`src/rtl/tile_exerciser.sv`:
```
// rtl/tile_exerciser.sv - LFSR stimulus generator with MISR response compaction for tile test
//
// Purpose: drives N_VECTORS pseudo-random 8-bit vectors into a tile, holds each for
// SETTLE cycles, captures the tile response into a 16-bit MISR and reports the
// resulting signature.
//
// Optional feature: define TILE_EXERCISER_COMPARE_EN to add a registered
// signature comparison (expected / pass ports).
//
// Ports:
//   clk        in   1  clock, rising edge
//   rst_n      in   1  asynchronous active-low reset
//   start      in   1  run request, honoured in IDLE or DONE only
//   stim_out   out  8  registered stimulus (LFSR value while busy, else 0)
//   resp_in    in   8  tile response, folded into the MISR on each capture
//   busy       out  1  run in progress
//   done       out  1  run complete, held until the next accepted start
//   signature  out 16  MISR state
//   expected   in  16  reference signature (TILE_EXERCISER_COMPARE_EN only)
//   pass       out  1  done && signature == expected, registered (TILE_EXERCISER_COMPARE_EN only)
module tile_exerciser #(
    parameter int         N_VECTORS = 256,
    parameter int         SETTLE    = 2,
    parameter logic [7:0] SEED      = 8'h01
) (
    input  logic        clk,
    input  logic        rst_n,
    input  logic        start,
    output logic [7:0]  stim_out,
    input  logic [7:0]  resp_in,
    output logic        busy,
    output logic        done,
    output logic [15:0] signature
`ifdef TILE_EXERCISER_COMPARE_EN
    ,
    input  logic [15:0] expected,
    output logic        pass
`endif
);

    // An all-zero LFSR would lock up, so a zero seed is promoted to 1.
    localparam logic [7:0]  SEED_EFF    = (SEED == 8'h00) ? 8'h01 : SEED;
    localparam logic [3:0]  SETTLE_LAST = 4'(SETTLE - 1);
    localparam logic [15:0] N_LIMIT     = 16'(N_VECTORS);

    typedef enum logic [1:0] {
        S_IDLE,
        S_SETTLE,
        S_CAPTURE,
        S_DONE
    } state_t;

    state_t      state;
    state_t      state_next;
    logic [7:0]  lfsr;
    logic [15:0] misr;
    logic [15:0] vec_cnt;
    logic [3:0]  set_cnt;

    logic        accept;
    logic        last_vec;
    logic        settle_end;
    logic [7:0]  lfsr_next;
    logic [15:0] misr_next;
    logic [15:0] vec_inc;

    assign lfsr_next  = {lfsr[6:0], lfsr[7] ^ lfsr[5] ^ lfsr[4] ^ lfsr[3]};
    assign misr_next  = {misr[14:0], misr[15] ^ misr[14] ^ misr[12] ^ misr[3]}
                        ^ {8'h00, resp_in};
    assign vec_inc    = vec_cnt + 16'd1;
    // vec_inc is the count after the capture in progress; it cannot wrap
    // because N_VECTORS never exceeds 65535.
    assign last_vec   = (vec_inc >= N_LIMIT);
    assign settle_end = (set_cnt == SETTLE_LAST);
    assign signature  = misr;

    always_comb begin
        accept     = 1'b0;
        state_next = state;
        case (state)
            S_IDLE, S_DONE: begin
                if (start) begin
                    accept     = 1'b1;
                    state_next = S_SETTLE;
                end
            end
            S_SETTLE: begin
                if (settle_end) begin
                    state_next = S_CAPTURE;
                end
            end
            S_CAPTURE: begin
                state_next = last_vec ? S_DONE : S_SETTLE;
            end
            default: state_next = S_IDLE;
        endcase
    end

    always_ff @(posedge clk or negedge rst_n) begin
        if (!rst_n) begin
            state    <= S_IDLE;
            lfsr     <= SEED_EFF;
            misr     <= 16'h0000;
            vec_cnt  <= 16'h0000;
            set_cnt  <= 4'h0;
            busy     <= 1'b0;
            done     <= 1'b0;
            stim_out <= 8'h00;
        end else begin
            state <= state_next;
            if (accept) begin
                lfsr     <= SEED_EFF;
                misr     <= 16'h0000;
                vec_cnt  <= 16'h0000;
                set_cnt  <= 4'h0;
                busy     <= 1'b1;
                done     <= 1'b0;
                stim_out <= SEED_EFF;
            end else begin
                case (state)
                    S_SETTLE: begin
                        set_cnt <= settle_end ? 4'h0 : set_cnt + 4'h1;
                    end
                    S_CAPTURE: begin
                        misr    <= misr_next;
                        lfsr    <= lfsr_next;
                        vec_cnt <= vec_inc;
                        if (last_vec) begin
                            busy     <= 1'b0;
                            done     <= 1'b1;
                            stim_out <= 8'h00;
                        end else begin
                            stim_out <= lfsr_next;
                        end
                    end
                    default: ;
                endcase
            end
        end
    end

`ifdef TILE_EXERCISER_COMPARE_EN
    always_ff @(posedge clk or negedge rst_n) begin
        if (!rst_n) begin
            pass <= 1'b0;
        end else begin
            pass <= done && (misr == expected);
        end
    end
`endif

endmodule

```
`config.mk`:
```
export PLATFORM = asap7
export DESIGN_NAME = tile_exerciser
export DESIGN_NICKNAME = d
export VERILOG_FILES = /design/src/rtl/tile_exerciser.sv
export SDC_FILE = /design/constraint.sdc
export NUM_CORES = 1
export LEC_CHECK = 0
export BUFFER_PORTS_ARGS = -buffer_cell BUFx2_ASAP7_75t_R
export CELL_PAD_IN_SITES_DETAIL_PLACEMENT = 0
export CELL_PAD_IN_SITES_GLOBAL_PLACEMENT = 2
export CORE_ASPECT_RATIO = 0.9
export CORE_MARGIN = 1
export CORE_UTILIZATION = 30
export CORNER = BC
export CTS_CLUSTER_SIZE = 10
export DETAILED_ROUTE_END_ITERATION = 12
export PLACE_DENSITY = 0.63
export SYNTH_ARGS = -nofsm -noshare
export SYNTH_HDL_FRONTEND = slang
export SYNTH_SLANG_ARGS = --single-unit
export TNS_END_PERCENT = 100
```
`constraint.sdc`:
```
# times in ps, capacitances in fF
create_clock -name clk -period 320 [get_ports clk]
set_input_delay 48 -clock clk [delete_from_list [all_inputs] [get_ports clk]]
set_output_delay 48 -clock clk [all_outputs]
set_load 1 [all_outputs]
```
==> results of run 1 <==
## logic make-up after synthesis
| group | Yosys count | synth area share [%] |
|---|---|---|
| flip-flops | 56 | 49.93 |
| XOR/XNOR | 18 | 6.790 |
| buffers and inverters | 59 | 7.579 |
| other | 1 | 0.1029 |
| AND/OR/NAND/NOR | 66 | 14.64 |
| AO/OA/AOI/OAI | 83 | 20.95 |
## routing by layer
layer | vias up | GRT usage [%] | share of wire (%)
M5 | 0 | 1.578 | 2.3
M6 | 0 | 0 | 0
M4 | 23 | 2.399 | 7.2
M3 | 97 | 10.06 | 46
M7 | - | 0 | 0
M2 | 1655 | 12.66 | 44
M1 | 1068 | - | -
## stage by stage
stage | setup WS (ps) | hold slack, ps
after floorplan | 83.17 | 22.21
after global placement | 73.36 | 37.41
after detailed placement | 71.42 | 37.53
after CTS | 68.15 | 25.23
after global routing | 58.70 | 24.08
final | 67.40 | 26.27
## area by class of cell
cell class                      instances  area [um2]
Sequential cell                        56       21.23
Inverter                               42       1.837
Tap cell                               82       2.391
Fill cell                             721       88.34
Tie cell                               56       2.449
Timing Repair Buffer                   40       2.974
Clock buffer                            7      0.7582
Clock inverter                          1     0.08748
Multi-Input combinational cell        167       18.02
## power by group through the flow
stage / combinational [uW] / clock, uW / sequential, uW
3_5_place_dp: 565 / 0 / 383
2_1_floorplan: 496 / 0 / 368
4_1_cts: 566 / 150 / 377
6_report: 559 / 144 / 376
5_1_grt: 592 / 158 / 382
3_3_place_gp: 564 / 0 / 384
## flip-flops by register name (all words and copies together) (netlist names)
register   flops
signature     16
state          2
done           1
vec_cnt       16
lfsr           8
busy           1
set_cnt        4
stim_out       8
## worst max-delay path: cells and delay by family, from the launching register on
family / cells / cell delay, ps
XOR/XNOR: 1 / 28
AO/OA/AOI/OAI: 2 / 59
flip-flops: 1 / 63
AND/OR/NAND/NOR: 3 / 87
## Yosys cell counts (3+ instances only)
cell type / instances
XOR2x2: 3
AND3x1: 9
OAI21x1: 7
OAI22x1: 5
AO32x1: 8
INVx1: 42
XNOR2x2: 15
BUFx2: 15
DFFASRHQNx1: 56
OR3x2: 5
NOR2x1: 4
AO32x2: 7
OA21x2: 26
OR3x1: 11
NAND2x1: 7
AO21x1: 25
OR2x2: 5
AND2x2: 15
## worst max-delay path by stage
stage	endpoint	slack, ps	start
after floorplan	stim_out[1]	83	vec_cnt[5]
after global placement	stim_out[0]	73	vec_cnt[0]
after detailed placement	stim_out[0]	71	vec_cnt[0]
after CTS	stim_out[0]	68	vec_cnt[0]
after global routing	stim_out[0]	59	vec_cnt[0]
final	stim_out[0]	67	vec_cnt[0]
==> impl_metrics.tcl, run 1 <==
set metrics [dict create \
    status "finished, final reports clean" \
    setup-violations-final 0 \
    m3_length_um 384 \
    hold_violations 0 \
    drc 0 \
    cts_tree "built" \
    core-area_um2 138.1 \
    ys_seq_area_share_pct 49.93 \
    hold_depth 3 \
    slew_headroom_pct 51.28 \
    yosysWarningCount 1 \
    ir_drop_mv 5.120 \
    p_comb_share_pct 51.8 \
    dr_wl_m4_um 60 \
    worst_setup_path_end_kind "register" \
    timing.rr.end "stim_out[0]" \
    rows 41 \
    nNetsFinal 379 \
    overflow 0 \
    p_clk_share_pct 13.4 \
    tightest_slew_ps 155.9 \
    cts_hold_buf 0 \
    grt_start_max_net_pins 42 \
    power_leakage_uw 0.02286 \
    p_sw_uw 398.8 \
    cap_violations 0 \
    synth_area_um2 42.52 \
    swShare_pct 36.93 \
    grt_pass1_vias 2618 \
    reg2reg_from "vec_cnt[0]" \
    synth_top_cell_by_area "DFFASRHQNx1" \
    powerDensity_nw_per_um2 21710 \
    grt_pass1_wl_um 1335 \
    holdCritPathClass "in2reg" \
    postCtsSetupBuffers 0 \
    vias_per_cell 6.304 \
    antenna_left 0 \
    crit_fanout 11 \
    layout_common_cells "DFFASRHQNx1, TIEHIx1, INVx1" \
    drv_slew 0 \
    dp_cells 443 \
    clockRootBuffer "BUFx4" \
    firstDrtPassIters 4 \
    yosys-top-cells-area "DFFASRHQNx1, OA21x2, XNOR2x2, AO21x1, INVx1" \
    clkTransAtPathRegs_ps 22 \
    cp-start-kind "register" \
    crit_type "reg2reg" \
    cp.arrival_ps 285 \
    ys.flop_type "DFFASRHQNx1" \
    dieArea_um2 193.4 \
    track_usage_pct 5.411 \
    final_area_um2 49.75 \
    drt_iter0_markers 44 \
    numCtsBuffers 5 \
    area_growth_pct 17.01 \
    fin_skew_ps 2.859 \
    synth.distinct_cells 31 \
    syn_inst 283 \
    finish.utilization_pct 36.03 \
    max_stage_delay_ps 63 \
    synth.top_cell.area_share_pct 49.93 \
    max_freq_mhz 3959 \
    reg2reg_depth 6 \
    totalPowerFinal_uw 1080 \
    synth-seq-cells 56 \
    hold_start "start" \
    wl_per_cell_um 1.838 \
    async_reset_ff_share_pct 100.0 \
    post_dp_cell_area_um2 48.90 \
    wirelength_m2_um 365 \
    hpwl_um 547 \
    routabilityCongestion 0.5205 \
    die_w_um 14.55 \
    die-height_um 13.29 \
    cp_cell_sequence "OR5x1, NOR3x1, AND3x1, XOR2x2, OA211x2, AO221x1" \
    instances_no_fill 451 \
    ctsResizeCount 0 \
    vias 2843 \
    rsz0062_at_grt "false" \
    min_period_ps 252.6 \
    clock_latency_ps 45 \
    internal_power_uw 681.0 \
    diodes 0 \
    cp_data_required_time_ps 353 \
    tns_ps 0 \
    drive_gt1_share_pct 35.23 \
    post-route-period-util_pct 78.94 \
    io_pins 37 \
    cts.sinks 56 \
    wl_um 829 \
    syn_avg_cell_area_um2 0.1502 \
    r2r_slack_ps 67 \
    htreeDepth 2 \
    cp_slowest_cell "DFFASRHQNx1" \
    cts_buffer_depth 2 \
    hold_path_end "state[1]" \
    seqPwrFrac_pct 34.8 \
    port_buffers 36 \
    start_util_pct 30.79 \
]
Note: power is estimated with default switching activity, not from simulation.
==> inputs of run 2 (changes only) <==
Settings changed: ABC_AREA from default to 1, PLACE_DENSITY 0.63 to 0.66.
Clock period 320 ps to 210 ps, I/O delays scaled along.
==> run 2 against run 1 <==
Against the previous run: sequential share of layout area down 4.6 points; cell area up 12%; setup slack worse by 64 ps; sequential power up 14%; clock skew up 0.72 ps; global-route usage up 0.12 points; largest cell class unchanged.
==> impl_metrics.tcl, run 2 <==
set metrics [dict create \
    rows 43 \
    rsz0062_at_grt "true" \
    antenna_left 0 \
    ir_drop_mv 10.04 \
    layout_common_cells "INVx1, DFFASRHQNx1, TIEHIx1" \
    synth_area_um2 45.65 \
    drt_iter0_markers 45 \
    ys_seq_area_share_pct 46.50 \
    cp_cell_sequence "NOR2x2, NAND2x2, NOR2x2, XOR2x2, OAI21x1, NOR2x2, NAND2x2, OAI21x1" \
    worst_setup_path_end_kind "register" \
    core-area_um2 150.5 \
    cap_violations 0 \
    tightest_slew_ps 71.19 \
    post-route-period-util_pct 98.24 \
    grt_pass1_vias 2957 \
    r2r_slack_ps 4 \
    die-height_um 13.70 \
    port_buffers 36 \
    hold_start "resp_in[6]" \
    synth.top_cell.area_share_pct 46.50 \
    powerDensity_nw_per_um2 22150 \
    start_util_pct 30.34 \
    min_period_ps 206.3 \
    status "finished, final reports clean" \
    drc 0 \
    yosys-top-cells-count "DFFASRHQNx1, INVx1, NOR2x1" \
    max_freq_mhz 4847 \
    cp_slowest_cell "DFFASRHQNx1" \
    cts.sinks 56 \
    ys.flop_type "DFFASRHQNx1" \
    grt_pass1_wl_um 1462 \
    slew_headroom_pct 77.75 \
    grt_start_max_net_pins 26 \
    fin_skew_ps 3.576 \
    setup-violations-final 0 \
    cp_data_required_time_ps 242 \
    nNetsFinal 449 \
    crit_fanout 8 \
    hold_path_end "signature[6]" \
    die_w_um 15.00 \
    diodes 0 \
    holdCritPathClass "in2reg" \
    track_usage_pct 5.527 \
    use_m3_pct 10.69 \
    vias_per_cell 5.931 \
    hold_depth 3 \
    crit_type "reg2reg" \
    io_pins 37 \
    routabilityCongestion 0.5460 \
    critPathMostFrequentCell "NOR2x2" \
    cts_buffer_depth 2 \
    reg2reg_from "vec_cnt[1]" \
    reg2reg_depth 8 \
    clock_latency_ps 46 \
    cp.arrival_ps 238 \
    power_leakage_uw 0.02772 \
    seq_area_um2 21.23 \
    area_growth_pct 22.13 \
    use_m2_pct 12.69 \
    numCtsBuffers 5 \
    hpwl_um 676.3 \
    synth-seq-cells 56 \
    nFillCells 741 \
    hold_violations 0 \
    grt_use_m4_pct 2.141 \
    async_reset_ff_share_pct 100.0 \
    synth.distinct_cells 26 \
    syn_inst 323 \
    timing.rr.end "stim_out[4]" \
    cts_tree "built" \
    yosys-top-cells-area "DFFASRHQNx1, NOR2x1, AO32x1, OAI21x1, INVx1" \
    htreeDepth 2 \
    synth_top_cell_by_area "DFFASRHQNx1" \
    wl_um 894 \
    cp-start-kind "register" \
    final_area_um2 55.75 \
    overflow 0 \
    drv_slew 0 \
    drive_gt1_share_pct 28.93 \
    dieArea_um2 205.6 \
    firstDrtPassIters 4 \
    post_dp_cell_area_um2 53.81 \
    syn_avg_cell_area_um2 0.1413 \
    whs_ps 5.166 \
    yosysWarningCount 1 \
    top_usage_layer "M2" \
    multiInputGateArea_um2 21.07 \
    wl_per_cell_um 1.703 \
    max_stage_delay_ps 51 \
    vias 3114 \
    clockRootBuffer "BUFx4" \
    clkTransAtPathRegs_ps 23 \
]
==> run 2: cell count changes in the layout (fill, tap and decap cells not counted), moves of 9 or more <==
cell and delta:
AOI21x1 +9, OA21x2 -22, OAI21x1 +17, INVx1 +14, AO21x1 -14, OR3x1 -11
NAND2x1 +19, BUFx3 +20, AO32x1 +18, XNOR2x2 -10, NOR2x1 +32
==> run 2: cell type report <==
class / count / area share [%]
clock buffers: 7 / 1.464
clock inverters: 1 / 0.1308
inverters: 61 / 4.916
multi-input cells: 196 / 37.79
flip-flops and latches: 56 / 38.08
well taps: 86 / 4.498
tie cells: 56 / 4.393
repair buffers: 62 / 8.734
==> run 2: worst max-delay path by stage <==
stage	from	endpoint	depth (start not counted)
after floorplan	vec_cnt[0]	stim_out[0]	8
after global placement	vec_cnt[7]	stim_out[3]	8
after detailed placement	vec_cnt[7]	stim_out[6]	8
after CTS	vec_cnt[5]	state[1]	9
after global routing	vec_cnt[5]	stim_out[4]	9
final	vec_cnt[1]	stim_out[4]	8
==> run 2: worst max-delay path: cells and delay by family, from the launching register on <==
| kind | cells | cell delay (ps) |
|---|---|---|
| DFF | 1 | 51 |
| and+or+nand+nor | 5 | 86 |
| xor gates and xnor gates | 1 | 28 |
| AOI/OAI and AO/OA | 2 | 23 |
==> run 2: cells by family (layout without fill, tap and decap cells) <==
group           count (synthesis)  in the layout  share of synthesized area (%)
simple gates                  105            105                          22.17
compound gates                 79             79                          19.51
buf+inv                        70            131                          7.506
flops                          56             56                          46.50
xor+xnor                       12             12                          4.216
other cells                     1             56                        0.09582
==> run 2: per-stage QoR <==
stage               power (uW)  TNS (ps)  instances  worst slack, ps  util (%)
finish                    1235         0        525            3.687     37.05
detailed placement        1018         0        506            2.794     35.77
global route              1292    -1.458        525          -0.8567     37.05
CTS                       1248         0        516            1.148     36.46
floorplan                886.2         0        378            7.269         -
global placement          1017         0        506            4.435     35.77
==> run 2: power by group <==
group / switching (uW) / internal, uW
Clock: 131 / 98.5
Sequential: 53.3 / 376
Combinational: 344 / 233
Total: 528 / 707
==> run 2: per-layer routing <==
layer	up-vias	wire length, um	share of wire, %
M7	-	0	0
M6	0	0	0
M5	0	24	2.7
M4	29	51	5.7
M3	100	434	49
M2	1771	383	43
M1	1214	-	-
==> run 2: what timing repair did <==
action	CTS	global route
setup buffers	1	8
hold endpoints to repair	13	2
pin swaps	0	8
hold buffers	1	1
resized for setup	0	2
endpoints found under the setup margin	8	10
==> inputs of run 3 (changes only) <==
Settings changed: CORE_UTILIZATION 30 to 28, PLACE_DENSITY 0.66 to 0.62, SETUP_SLACK_MARGIN from default to 50.0.
==> run 3 against run 2 <==
Against the previous run: combinational power grew 57%; cell area is 8.3% higher; die area increased by 6.1%.
==> impl_metrics.tcl, run 3 (synthesis results as in run 2) <==
set metrics [dict create \
    vias_per_cell 5.951 \
    track_usage_pct 5.605 \
    m3_length_um 462 \
    clock_latency_ps 47 \
    grt_pass1_vias 3050 \
    cp_data_required_time_ps 243 \
    start_util_pct 28.69 \
    diodes 0 \
    cts_tree "built" \
    routabilityCongestion 0.5421 \
    clockRootBuffer "BUFx4" \
    worst_setup_path_end_kind "register" \
    nFillCells 790 \
    crit_fanout 5 \
    holdCritPathClass "in2reg" \
    grt_start_max_net_pins 35 \
    die_w_um 15.46 \
    ir_drop_mv 7.682 \
    nNetsFinal 478 \
    dp_cells 507 \
    instances_no_fill 556 \
    max_stage_delay_ps 54 \
    drive_gt1_share_pct 35.47 \
    area_growth_pct 32.26 \
    power_leakage_uw 0.03256 \
    setup-violations-final 0 \
    core-area_um2 159.1 \
    tightest_slew_ps 82.85 \
    max_freq_mhz 4890 \
    fin_skew_ps 3.581 \
    cts_buffer_depth 2 \
    grt_pass1_wl_um 1547 \
    hpwl_um 665.3 \
    rows 44 \
    tns_ps 0 \
    status "finished, final reports clean" \
    powerDensity_nw_per_um2 25940 \
    dieArea_um2 218.2 \
    antenna_left 0 \
    wl_per_cell_um 1.768 \
    dr_wl_m4_um 64 \
    numCtsBuffers 5 \
    io_pins 37 \
    overflow 0 \
    whs_ps 4.827 \
    cap_violations 0 \
    htreeDepth 2 \
    clkTransAtPathRegs_ps 24 \
    port_buffers 36 \
    cts.sinks 56 \
    cp_slowest_cell "DFFASRHQNx1" \
    hold_violations 0 \
    wl_um 983 \
    post-route-period-util_pct 97.37 \
    finish.utilization_pct 37.95 \
    crit_type "reg2reg" \
    cp-start-kind "register" \
    drt_iter0_markers 46 \
    die-height_um 14.11 \
    rsz0062_at_grt "true" \
    drv_slew 0 \
    wirelength_m2_um 432 \
    min_period_ps 204.5 \
    cp_cell_sequence "NOR2x1, NAND2x1, NOR2x2, NAND2x2, INVx2, NOR2x1, NOR2x1, NAND2x1, OAI21x1, AOI21x1" \
    layout_common_cells "DFFASRHQNx1, TIEHIx1, INVx1" \
    critPathMostFrequentCell "NOR2x1" \
    cp.arrival_ps 238 \
    slew_headroom_pct 74.11 \
    drc 0 \
    firstDrtPassIters 3 \
    vias 3309 \
]
==> run 3: cell count changes in the layout (fill, tap and decap cells not counted), moves of 3 or more <==
cell,change
NOR2x2,+5
BUFx2,-3
BUFx12f,+3
NOR2x1,-5
BUFx3,+11
INVx1,-5
BUFx6f,+15
==> run 3: routing by layer <==
layer  global-route usage, %  vias up  part of all wire (%)
M1                         -     1272                     -
M6                         0        0                     0
M5                     1.361        0                   2.4
M2                     13.21     1892                    44
M4                     1.857       26                   6.5
M3                     10.90      119                    47
M7                         0        -                     0
==> run 3: worst max-delay path: cells and delay by family, from the launching register on <==
family,cells,cell delay (ps)
flip-flops,1,54
AO/OA/AOI/OAI,2,22
buffers and inverters,1,9
AND/OR/NAND/NOR,7,104
==> run 3: per-stage QoR <==
stage	power (uW)	instance area, um2	setup WS, ps
final	1566	60.38	5.516
after global routing	1634	60.38	-0.1218
after CTS	1480	58.73	5.653
after detailed placement	1036	54.25	4.008
after global placement	1035	54.25	5.673
after floorplan	948.5	48.78	11.55
==> run 3: where the power goes <==
part / switching, uW / total, uW / internal [uW]
Combinational: 441 / 905 / 463
Sequential: 49.5 / 425 / 376
Clock: 133 / 236 / 103
==> run 3: path summary, 6_finish.rpt <==
check	cells after the start	endpoint	slack [ps]	start
worst max-delay path	10	state[1]	6	vec_cnt[5]
worst min-delay path	3	signature[7]	5	resp_in[7]
worst max register to register	10	state[1]	6	vec_cnt[5]
worst min register to register	1	lfsr[6]	38	lfsr[6]
max in group asynchronous	3	signature[14]	141	rst_n
min in group asynchronous	2	vec_cnt[5]	7	rst_n
==> run 3: area by class of cell <==
type,count,area [um2],share of cell area (%)
clock inverter,1,0.07290,0.1207
clock buffer,7,0.8602,1.425
timing repair buffer,90,8.777,14.54
inverter,61,2.931,4.854
timing repair inverter,1,0.1166,0.1932
sequential,56,21.23,35.16
multi-input combinational,196,21.37,35.40
tap,88,2.566,4.250
tie,56,2.449,4.057
==> run 3: what timing repair did <==
action,4_1_cts,5_1_grt
gates resized for setup,21,17
pin swaps,18,17
hold buffers,1,0
endpoints found under the hold margin,21,0
setup buffers,26,9
cloned,3,2
endpoints found under the setup margin,57,57
